## config.mk

```make
export PLATFORM = asap7
export DESIGN_NAME = pipe_hazard_ctrl
export DESIGN_NICKNAME = d
export VERILOG_FILES = /design/src/rtl/pipe_hazard_ctrl.sv
export SDC_FILE = /design/constraint.sdc
export NUM_CORES = 1
export LEC_CHECK = 0
export ABC_AREA = 1
export BUFFER_PORTS_ARGS = -buffer_cell BUFx3_ASAP7_75t_R
export CAP_MARGIN = 20
export CORE_MARGIN = 1
export CORE_UTILIZATION = 40
export CORNER = BC
export DETAILED_ROUTE_END_ITERATION = 8
export GPL_ROUTABILITY_DRIVEN = 1
export PLACE_DENSITY = 0.67
export SLEW_MARGIN = 15
export SYNTH_ARGS = -nofsm -noshare
export SYNTH_HDL_FRONTEND = slang
export SYNTH_SLANG_ARGS = --single-unit
export TNS_END_PERCENT = 30
```

## constraint.sdc

```tcl
# times in ps, capacitances in fF
create_clock -name clk -period 430 [get_ports clk]
set_input_delay 107.5 -clock clk [delete_from_list [all_inputs] [get_ports clk]]
set_output_delay 107.5 -clock clk [all_outputs]
set_load 3 [all_outputs]
```

## src/rtl/pipe_hazard_ctrl.sv

```systemverilog
// pipe_hazard_ctrl: stall/flush controller for a 5-stage pipeline.
// Resolves memory wait, taken branch and load-use hazards with fixed priority.
module pipe_hazard_ctrl #(
    parameter int REG_W   = 5,
    parameter int MEM_LAT = 3,
    parameter int CNT_W   = 16
) (
    input  logic             clk,
    input  logic             rst,
    input  logic [REG_W-1:0] id_rs,
    input  logic [REG_W-1:0] id_rt,
    input  logic             id_uses_rs,
    input  logic             id_uses_rt,
    input  logic [REG_W-1:0] ex_rd,
    input  logic             ex_mem_read,
    input  logic             ex_reg_write,
    input  logic             ex_branch_taken,
    input  logic             mem_req,
    output logic             pc_we,
    output logic             if_id_we,
    output logic             id_ex_we,
    output logic             ex_mem_we,
    output logic             mem_wb_we,
    output logic             if_id_flush,
    output logic             id_ex_flush,
    output logic             mem_wb_flush,
    output logic             mem_busy,
    output logic [CNT_W-1:0] stall_cycles
);

    // The wait counter only has to hold MEM_LAT-2; keep it at least one bit wide.
    localparam int                WAIT_W      = (MEM_LAT > 2) ? $clog2(MEM_LAT - 1) : 1;
    localparam int                WAIT_LOAD_I = (MEM_LAT > 2) ? (MEM_LAT - 2) : 0;
    localparam logic [WAIT_W-1:0] WAIT_LOAD   = WAIT_W'(WAIT_LOAD_I);
    localparam logic              MULTI_CYCLE = (MEM_LAT >= 2) ? 1'b1 : 1'b0;

    typedef enum logic {
        ST_RUN  = 1'b0,
        ST_WAIT = 1'b1
    } state_e;

    logic              act_q;
    logic              act_d;
    state_e            state_q;
    state_e            state_d;
    logic [WAIT_W-1:0] cnt_q;
    logic [WAIT_W-1:0] cnt_d;
    logic [CNT_W-1:0]  stall_cnt_q;
    logic [CNT_W-1:0]  stall_cnt_d;
    logic              mem_stall_s;
    logic              load_use_s;

    // Memory-wait sequencing: stall decision and next FSM state / wait count.
    always_comb begin
        state_d     = state_q;
        cnt_d       = cnt_q;
        mem_stall_s = 1'b0;
        case (state_q)
            ST_RUN: begin
                mem_stall_s = mem_req & MULTI_CYCLE;
                if (act_q && mem_stall_s) begin
                    state_d = ST_WAIT;
                    cnt_d   = WAIT_LOAD;
                end else begin
                    state_d = ST_RUN;
                end
            end
            ST_WAIT: begin
                mem_stall_s = (cnt_q != {WAIT_W{1'b0}});
                if (mem_stall_s) begin
                    cnt_d = cnt_q - WAIT_W'(1);
                end else begin
                    state_d = ST_RUN;
                end
            end
            default: begin
                state_d = ST_RUN;
                cnt_d   = {WAIT_W{1'b0}};
            end
        endcase
    end

    // Load-use hazard between the load in EX and the consumer in ID.
    always_comb begin
        load_use_s = ex_mem_read & ex_reg_write & (ex_rd != {REG_W{1'b0}}) &
                     ((id_uses_rs & (id_rs == ex_rd)) | (id_uses_rt & (id_rt == ex_rd)));
    end

    // Prioritised enable/flush generation; everything is quiet until active.
    always_comb begin
        pc_we        = 1'b0;
        if_id_we     = 1'b0;
        id_ex_we     = 1'b0;
        ex_mem_we    = 1'b0;
        mem_wb_we    = 1'b0;
        if_id_flush  = 1'b0;
        id_ex_flush  = 1'b0;
        mem_wb_flush = 1'b0;
        mem_busy     = 1'b0;
        if (!act_q) begin
            mem_busy = 1'b0;
        end else if (mem_stall_s) begin
            // EX is frozen, so a pending branch is replayed on the release cycle.
            mem_wb_we    = 1'b1;
            mem_wb_flush = 1'b1;
            mem_busy     = 1'b1;
        end else if (ex_branch_taken) begin
            pc_we       = 1'b1;
            if_id_we    = 1'b1;
            id_ex_we    = 1'b1;
            ex_mem_we   = 1'b1;
            mem_wb_we   = 1'b1;
            if_id_flush = 1'b1;
            id_ex_flush = 1'b1;
        end else if (load_use_s) begin
            id_ex_we    = 1'b1;
            id_ex_flush = 1'b1;
            ex_mem_we   = 1'b1;
            mem_wb_we   = 1'b1;
        end else begin
            pc_we     = 1'b1;
            if_id_we  = 1'b1;
            id_ex_we  = 1'b1;
            ex_mem_we = 1'b1;
            mem_wb_we = 1'b1;
        end
    end

    // Activation flag and saturating stall counter next-state.
    always_comb begin
        act_d       = 1'b1;
        stall_cnt_d = stall_cnt_q;
        if (act_q && !pc_we && !(&stall_cnt_q)) begin
            stall_cnt_d = stall_cnt_q + CNT_W'(1);
        end else begin
            stall_cnt_d = stall_cnt_q;
        end
    end

    // State registers with asynchronous active-low reset.
    always_ff @(posedge clk or negedge rst) begin
        if (!rst) begin
            act_q       <= 1'b0;
            state_q     <= ST_RUN;
            cnt_q       <= {WAIT_W{1'b0}};
            stall_cnt_q <= {CNT_W{1'b0}};
        end else begin
            act_q       <= act_d;
            state_q     <= state_d;
            cnt_q       <= cnt_d;
            stall_cnt_q <= stall_cnt_d;
        end
    end

    assign stall_cycles = stall_cnt_q;

endmodule

```

==> results of run 1 <==
-- worst paths after layout --
path                       cells after the start                to              from
hold / removal                                 1  stall_cycles[15]  stall_cycles[15]
setup reg to reg                               7   stall_cycles[4]   stall_cycles[0]
hold reg to reg                                1  stall_cycles[15]  stall_cycles[15]
min in group asynchronous                      1   stall_cycles[7]               rst
setup / recovery                               7          if_id_we          ex_rd[4]
max in group asynchronous                      1  stall_cycles[14]               rst
-- cell usage in the layout (no fill, tap or decap) --
master / n
AND2x2: 2
AND2x4: 1
AND3x1: 3
AO21x1: 5
AOI21x1: 17
BUFx10: 1
BUFx12: 1
BUFx2: 3
BUFx3: 48
DFFASRHQNx1: 19
INVx1: 24
INVx2: 3
NAND2x1: 7
NAND2x2: 1
NAND3x1: 3
NAND3x2: 2
NOR2x1: 26
NOR2x2: 6
NOR3x1: 13
NOR3x2: 1
OA21x2: 1
OAI21x1: 11
TIEHIx1: 20
XOR2x2: 21
-- layer usage --
metal  routed length [µm]  vias to the layer above  track usage, %
M1                      -                      650               -
M2                    165                      818            11.9
M3                    185                       74            9.82
M4                     43                       20            2.54
M5                     18                        0            2.43
M6                      0                        0               0
M7                      0                        -               0
-- power breakdown --
part           internal, mW  switching, mW
Combinational         0.122          0.147
Sequential           0.0950         0.0248
Clock                0.0252         0.0229
-- logic make-up (layout without fill, tap and decap cells) --
kind of cell / after synthesis / after routing / share of synthesized area, %
AO/OA/AOI/OAI: 34 / 34 / 15.4
XOR/XNOR: 21 / 21 / 13.6
buffers and inverters: 35 / 80 / 9.61
flip-flops: 19 / 19 / 29.1
other: 1 / 20 / 0.177
AND/OR/NAND/NOR: 65 / 65 / 32.1
-- metrics by stage --
step | hold WS, ps | setup slack (ps) | power (mW) | instances
2_1_floorplan | 40.6 | 86.7 | 0.339 | 194
5_1_grt | 43.7 | 98.4 | 0.452 | 295
6_report | 42.2 | 103 | 0.436 | 295
3_3_place_gp | 42.0 | 104 | 0.390 | 290
3_5_place_dp | 42.5 | 103 | 0.393 | 291
4_1_cts | 42.6 | 103 | 0.440 | 295
-- flip-flops by register name (all words and copies together) (netlist names) --
register,count
stall_cycles,16
cnt_q,1
state_q,1
act_q,1
-- cell type report --
class / instances / area, µm² / area share, %
Clock buffer: 4 / 0.452 / 1.46
Inverter: 27 / 1.22 / 3.96
Multi-Input combinational cell: 120 / 15.1 / 48.9
Sequential cell: 19 / 7.20 / 23.3
Tap cell: 56 / 1.63 / 5.29
Tie cell: 20 / 0.875 / 2.83
Timing Repair Buffer: 49 / 4.40 / 14.3
==> flow_summary.ini, run 1 <==
[outcome]
status = completed

[grt]
grt_pass1_wl_um = 678
grt-ovfl-total = 0
grt_pass1_vias = 1561
grt_usage_pct = 5.41
grt_max_degree = 20

[setup_path]
crit_type = in2out
crit_path_end_kind = output pin
reg2reg_slack_ps = 174
start_kind = primary input
arrival_ps = 220
required_ps = 323
crit_buf_inv = 2
cpPeakStageDelay_ps = 24
cp_max_fo = 3
crit_chain = BUFx3 -> XOR2x2 -> NOR2x1 -> NAND3x1 -> AOI21x1 -> AOI21x1 -> BUFx3
path_delay_family = buffers and inverters
cp_slowest_cell = XOR2x2

[place]
portBuffers = 47
dp_hpwl_um = 344
gp_congestion = 0.521
dpl_cell_area_um2 = 30.4

[die]
dieArea_um2 = 97.3
coreArea_um2 = 59.2
die_x_um = 9.86
die_height_um = 9.86
rows = 28
io_pins = 48
start_util_pct = 41.8

[final_layout]
syn_to_final_growth_pct = 24.9
diodes = 0
drive_above_1_share_pct = 38.1
final_util_pct = 52.2
fillerInstances = 346
fin_nets = 263
fin_area_um2 = 30.9

[clocking]
cts_htree_levels = 1
cts_made_buffers = 3
postCtsHoldBufs = 0
clk_pin_slew_ps = 26
cts_sinks = 19
clk_path_buf_depth = 2
root_buffer = BUFx2
cts_resized = 0
cts_tree = built
postCtsSetupBuffers = 0
clkLatencyLatePin_ps = 35

[timing]
fmax_ghz = 3.06
relSlewSlack_pct = 56.4
period_share_pct = 76.1
fin_tns_setup_ps = 0
rsz0062_at_grt = false
setup_violations = 0
fin_skew_ps = 2.53
hold_viol = 0
worstMarginPinSlew_ps = 139
min_period_ps = 327
maxSlewViolCount = 0

[synthesis]
ys_warn_count = 1
ys_seq_area_share_pct = 29.1
post-synth-top-count-cell = NOR2x1
synth_top_area_share_pct = 29.1
ys_types = 24
ys_ff_latch = 19
syn_area_um2 = 24.7
synth_common_cells = NOR2x1, INVx1, XOR2x2
synth_cells = 175
async_flop_share_pct = 100
synth_ff_type = DFFASRHQNx1
avgSynthCellArea_um2 = 0.141
yosys.area.top_type = DFFASRHQNx1
yosys-top-cells-area = DFFASRHQNx1, XOR2x2, NOR2x1, NOR3x1, AOI21x1

[routing]
vias = 1562
wl_um = 413
drt_iter0_drc = 24
dr.pass1.iters = 2
drcViolationCount = 0
ant_nets = 0
post_drt_wl_per_cell_um = 1.40
viasPerCell = 5.29

[power_and_ir_drop]
p_leak_nw = 17.2
max-vdd-ir-drop_v = 0.00230
p_per_area_nw_per_um2 = 14100

[run]
max-cap-violations = 0

[worst_hold_path]
hold_class = reg2reg
No activity file was read; power rests on OpenSTA's default activity.
==> inputs of run 2 (changes only) <==
==> constraint.sdc (replaced) <==
# times in ps, capacitances in fF
create_clock -name clk -period 330 [get_ports clk]
set_input_delay 82.5 -clock clk [delete_from_list [all_inputs] [get_ports clk]]
set_output_delay 82.5 -clock clk [all_outputs]
set_load 3 [all_outputs]
==> flow_summary.ini, run 2 (synthesized netlist as in run 1, its figures left out) <==
[power_and_ir_drop]
p_leak_nw = 17.0
p_total_mw = 0.550
p_per_area_nw_per_um2 = 17900
max-vdd-ir-drop_v = 0.00333

[setup_path]
start_kind = flip-flop
cp_max_fo = 6
path_delay_family = simple AND/OR/NAND/NOR gates
arrival_ps = 197
required_ps = 248
cpPeakStageDelay_ps = 53
cp_slowest_cell = DFFASRHQNx1
crit_type = reg2out
crit_buf_inv = 1
crit_chain = NOR2x1 -> AO21x1 -> NOR2x1 -> AND2x4 -> AO21x1 -> BUFx3
crit_path_end_kind = output pin

[die]
coreArea_um2 = 59.2
die_x_um = 9.86
die_height_um = 9.86
dieArea_um2 = 97.3
start_util_pct = 41.8
io_pins = 48
rows = 28

[routing]
drt_iter0_drc = 21
post_drt_wl_per_cell_um = 1.39
dr.pass1.iters = 4
vias = 1576
viasPerCell = 5.32
drcViolationCount = 0
wl_um = 412
ant_nets = 0

[grt]
grt_pass1_vias = 1556
grt-ovfl-total = 0
grt_max_degree = 20
grt_usage_pct = 5.64
grt_pass1_wl_um = 701

[clocking]
cts_resized = 0
root_buffer = BUFx2
clkLatencyLatePin_ps = 34
postCtsSetupBuffers = 0
cts_tree = built
postCtsHoldBufs = 0
clk_pin_slew_ps = 24
cts_sinks = 19
clk_path_buf_depth = 2
cts_htree_levels = 1
cts_made_buffers = 3

[place]
dp_slack_ps = 53.0
dp_hpwl_um = 348
portBuffers = 47
dp.cells = 292
gp_congestion = 0.520

[final_layout]
instances_no_fill = 296
mostFrequentLayoutCell = BUFx3
largest_reg_flops = 16
syn_to_final_growth_pct = 24.2
diodes = 0
final_util_pct = 51.9
fin_nets = 264
drive_above_1_share_pct = 38.3
final_cell_mix = BUFx3, NOR2x1, INVx1

[timing]
setup_violations = 0
maxSlewViolCount = 0
fin_skew_ps = 2.42
hold_viol = 0
fin_tns_setup_ps = 0
min_period_ps = 279
worstMarginPinSlew_ps = 145
rsz0062_at_grt = false
setup_slack_ps = 50.5
period_share_pct = 84.7
relSlewSlack_pct = 54.6
fmax_ghz = 3.58

[worst_hold_path]
hold_class = reg2reg

[run]
max-cap-violations = 0

[outcome]
status = completed
[run 2: final cells by class]
cell class,instances,area (µm²)
Fill cell,341,28.5
Multi-Input combinational cell,120,15.1
Sequential cell,19,7.20
Timing Repair Buffer,50,4.37
Tap cell,56,1.63
Inverter,27,1.22
Tie cell,20,0.875
Clock buffer,4,0.292
[run 2: per-stage QoR]
stage / hold slack [ps] / cell area [µm²]
after floorplan: 40.6 / 25.6
after global placement: 42.2 / 30.4
after detailed placement: 42.1 / 30.4
after CTS: 42.4 / 30.7
after global routing: 43.2 / 30.7
final: 42.1 / 30.7
[run 2: path summary, 6_finish.rpt]
kind / start / end / slack, ps / cells after the start
setup / recovery: state_q / id_ex_flush / 51 / 6
setup reg to reg: stall_cycles[0] / stall_cycles[5] / 72 / 7
max in group asynchronous: rst / act_q / 271 / 1
hold / removal: stall_cycles[15] / stall_cycles[15] / 42 / 1
hold reg to reg: stall_cycles[15] / stall_cycles[15] / 42 / 1
min in group asynchronous: rst / stall_cycles[7] / 47 / 1
[run 2: layer usage]
layer  track usage [%]  up-vias  wire [µm]
M7                   0        -          0
M6                   0        0          0
M5                2.43        0         19
M4                2.66       20         45
M3                9.82       78        181
M2                12.9      827        166
M1                   -      651          -
[run 2: power by group]
part	switching, mW	internal [mW]
registers	0.0321	0.124
clock network	0.0274	0.0162
logic	0.191	0.159
[run 2: worst register-to-register path, delay by kind of cell, from the launching register on]
family,cells,stage delay [ps]
flip-flops,1,61
AND/OR/NAND/NOR,6,123
AO/OA/AOI/OAI,1,65
==> inputs of run 3 (changes only) <==
--- a/config.mk
+++ b/config.mk
@@ -5,7 +5,7 @@
 export SDC_FILE = /design/constraint.sdc
 export NUM_CORES = 1
 export LEC_CHECK = 0
-export ABC_AREA = 1
+export ABC_AREA = 0
 export BUFFER_PORTS_ARGS = -buffer_cell BUFx3_ASAP7_75t_R
 export CAP_MARGIN = 20
 export CORE_MARGIN = 1
@@ -13,7 +13,7 @@
 export CORNER = BC
 export DETAILED_ROUTE_END_ITERATION = 8
 export GPL_ROUTABILITY_DRIVEN = 1
-export PLACE_DENSITY = 0.67
+export PLACE_DENSITY = 0.72
 export SLEW_MARGIN = 15
 export SYNTH_ARGS = -nofsm -noshare
 export SYNTH_HDL_FRONTEND = slang
==> constraint.sdc (replaced) <==
# times in ps, capacitances in fF
create_clock -name clk -period 220 [get_ports clk]
set_input_delay 55 -clock clk [delete_from_list [all_inputs] [get_ports clk]]
set_output_delay 55 -clock clk [all_outputs]
set_load 3 [all_outputs]
==> flow_summary.ini, run 3 <==
[setup_path]
cpPeakStageDelay_ps = 24
crit_path_end_kind = output pin
crit_chain = BUFx3 -> XNOR2x2 -> AND4x1 -> AO32x1 -> NAND2x1 -> OA21x2 -> BUFx6f
cp_max_fo = 3
rr_startpoint = stall_cycles[11]
start_kind = primary input
cp_slowest_cell = AO32x1
endpoint = pc_we
reg2regPathDepth = 6
crit_type = in2out
required_ps = 165
reg2reg_slack_ps = -6
rr_endpoint = stall_cycles[9]
arrival_ps = 178
crit_start = id_rs[3]

[routing]
post_drt_wl_per_cell_um = 1.42
wl_m3_um = 187
wl_um = 366
vias = 1373
wl_m2_um = 119
top_layer = M5
ant_nets = 0
drt_iter0_drc = 14
drcViolationCount = 0
dr.pass1.iters = 3
wl_m4_um = 36
viasPerCell = 5.34

[grt]
grt_pass1_vias = 1425
grt-ovfl-total = 0
grt_usage_pct = 6.34
grt_max_degree = 20
grt_pass1_wl_um = 617

[synthesis]
syn_area_um2 = 17.6
avgSynthCellArea_um2 = 0.143
synth_comb_area_leader = simple AND/OR/NAND/NOR gates
ys_ff_latch = 19
post-synth-top-count-cell = INVx1
ys_types = 28
ys_warn_count = 1
synth_top_area_share_pct = 40.9
synth_ff_type = DFFASRHQNx1
synth_cells = 123
synthXorXnorAreaFrac_pct = 18.5
synth_common_cells = INVx1, DFFASRHQNx1, XNOR2x2
yosys-top-cells-area = DFFASRHQNx1, XNOR2x2, INVx1, NOR2x1, AOI21x1
synthAdderAreaFrac_pct = 0
ys_seq_area_share_pct = 40.9
async_flop_share_pct = 100
yosys.area.top_type = DFFASRHQNx1
synth-compound-area-share_pct = 12.1
synthSimpleGateAreaFrac_pct = 20.3

[timing]
rsz0062_at_grt = true
fin_skew_ps = 3.31
maxSlewViolCount = 0
setup_violations = 13
min_period_ps = 233
fmax_ghz = 4.29
period_share_pct = 106
hold_viol = 0
relSlewSlack_pct = 83.1
worstMarginPinSlew_ps = 54.0
setup_slack_ps = -13.2

[die]
die_height_um = 8.64
rows = 24
die_x_um = 8.64
start_util_pct = 41.3
coreArea_um2 = 42.7
io_pins = 48
dieArea_um2 = 74.6

[final_layout]
mostFrequentLayoutCell = BUFx3
drive_above_1_share_pct = 52.6
final_util_pct = 62.0
diodes = 0
regArea_um2 = 7.20
final_cell_mix = BUFx3, INVx1, TIEHIx1
syn_to_final_growth_pct = 50.1
instances_no_fill = 257
multi_input_area_um2 = 9.16
fin_nets = 233
largest_reg_flops = 16
fillerInstances = 220

[outcome]
status = finished with violations
violations = negative setup slack

[worst_hold_path]
hold_class = in2async

[power_and_ir_drop]
seq_power_share_pct = 31.1
intPower_mw = 0.454
power_frac_clock_pct = 8.7
max-vdd-ir-drop_v = 0.00530
p_total_mw = 0.736
p_per_area_nw_per_um2 = 27800
p_comb_share_pct = 60.2
p_leak_nw = 16.8
p_sw_share_pct = 38.4
power_switching_mw = 0.283

[clocking]
postCtsHoldBufs = 0
cts_sinks = 19
clk_pin_slew_ps = 23
cts_tree = built
clk_path_buf_depth = 2
cts_made_buffers = 3
root_buffer = BUFx2
cts_htree_levels = 1
clkLatencyLatePin_ps = 34

[run]
max-cap-violations = 0

[place]
dp_hpwl_um = 312
portBuffers = 47
dp_slack_ps = -18.9
gp_congestion = 0.498
dp.cells = 250
run 3: changes by cell type after synthesis, sizes merged, moves of 7 or more:
cell   before  now
NOR2       32    9
XOR2       21    0
XNOR2       0   20
NOR3       14    1
AOI21      17    6
OAI21      11    1
NAND2       8    1
run 3: cell families after synthesis:
logic type,after synthesis
AND/OR/NAND/NOR,37
buffers and inverters,27
other,1
flip-flops,19
AO/OA/AOI/OAI,19
XOR/XNOR,20
run 3: what timing repair did:
item | 4_1_cts | 5_1_grt
setup buffers | 3 | 0
gates resized for setup | 17 | 2
endpoints found under the setup margin | 16 | 16
pin swaps | 21 | 2
run 3: worst min path at each step:
stage	from	to	slack (ps)	depth (start not counted)
5_1_grt	rst	state_q	20	1
4_1_cts	rst	state_q	21	1
2_1_floorplan	rst	act_q	38	0
3_5_place_dp	stall_cycles[12]	stall_cycles[12]	43	1
3_3_place_gp	stall_cycles[12]	stall_cycles[12]	41	1
6_report	rst	state_q	20	1
run 3: per-stage QoR:
step | TNS [ps] | hold slack [ps] | instance area (µm²)
floorplan | -0.493 | 38.1 | 18.5
global placement | -145 | 41.1 | 25.1
detailed placement | -195 | 42.8 | 25.1
CTS | -78.2 | 20.6 | 26.4
global route | -159 | 19.6 | 26.5
finish | -79.9 | 20.0 | 26.5
run 3: power by group through the flow:
stage | sequential (mW) | combinational [mW] | clock (mW)
after detailed placement | 0.235 | 0.425 | 0
after CTS | 0.230 | 0.444 | 0.0643
after global placement | 0.233 | 0.419 | 0
final | 0.229 | 0.443 | 0.0640
after floorplan | 0.251 | 0.233 | 0
after global routing | 0.232 | 0.461 | 0.0673
run 3: area by class of cell:
| cell class | instances | area share [%] |
|---|---|---|
| clock buffers | 4 | 1.10 |
| inverters | 22 | 3.69 |
| multi-input cells | 76 | 34.6 |
| flip-flops and latches | 19 | 27.2 |
| well taps | 48 | 5.29 |
| tie cells | 20 | 3.31 |
| repair buffers | 68 | 24.8 |
run 3: critical path, delay by kind of cell:
family          cells  cell delay (ps)
simple gates        2               32
compound gates      2               46
buf+inv             2               24
xor+xnor            1               20
run 3: per-layer routing:
metal  track usage (%)  up-vias
M3                13.4       87
M5                3.02        0
M1                   -      541
M7                   0        -
M2                11.5      718
M4                2.94       27
M6                   0        0
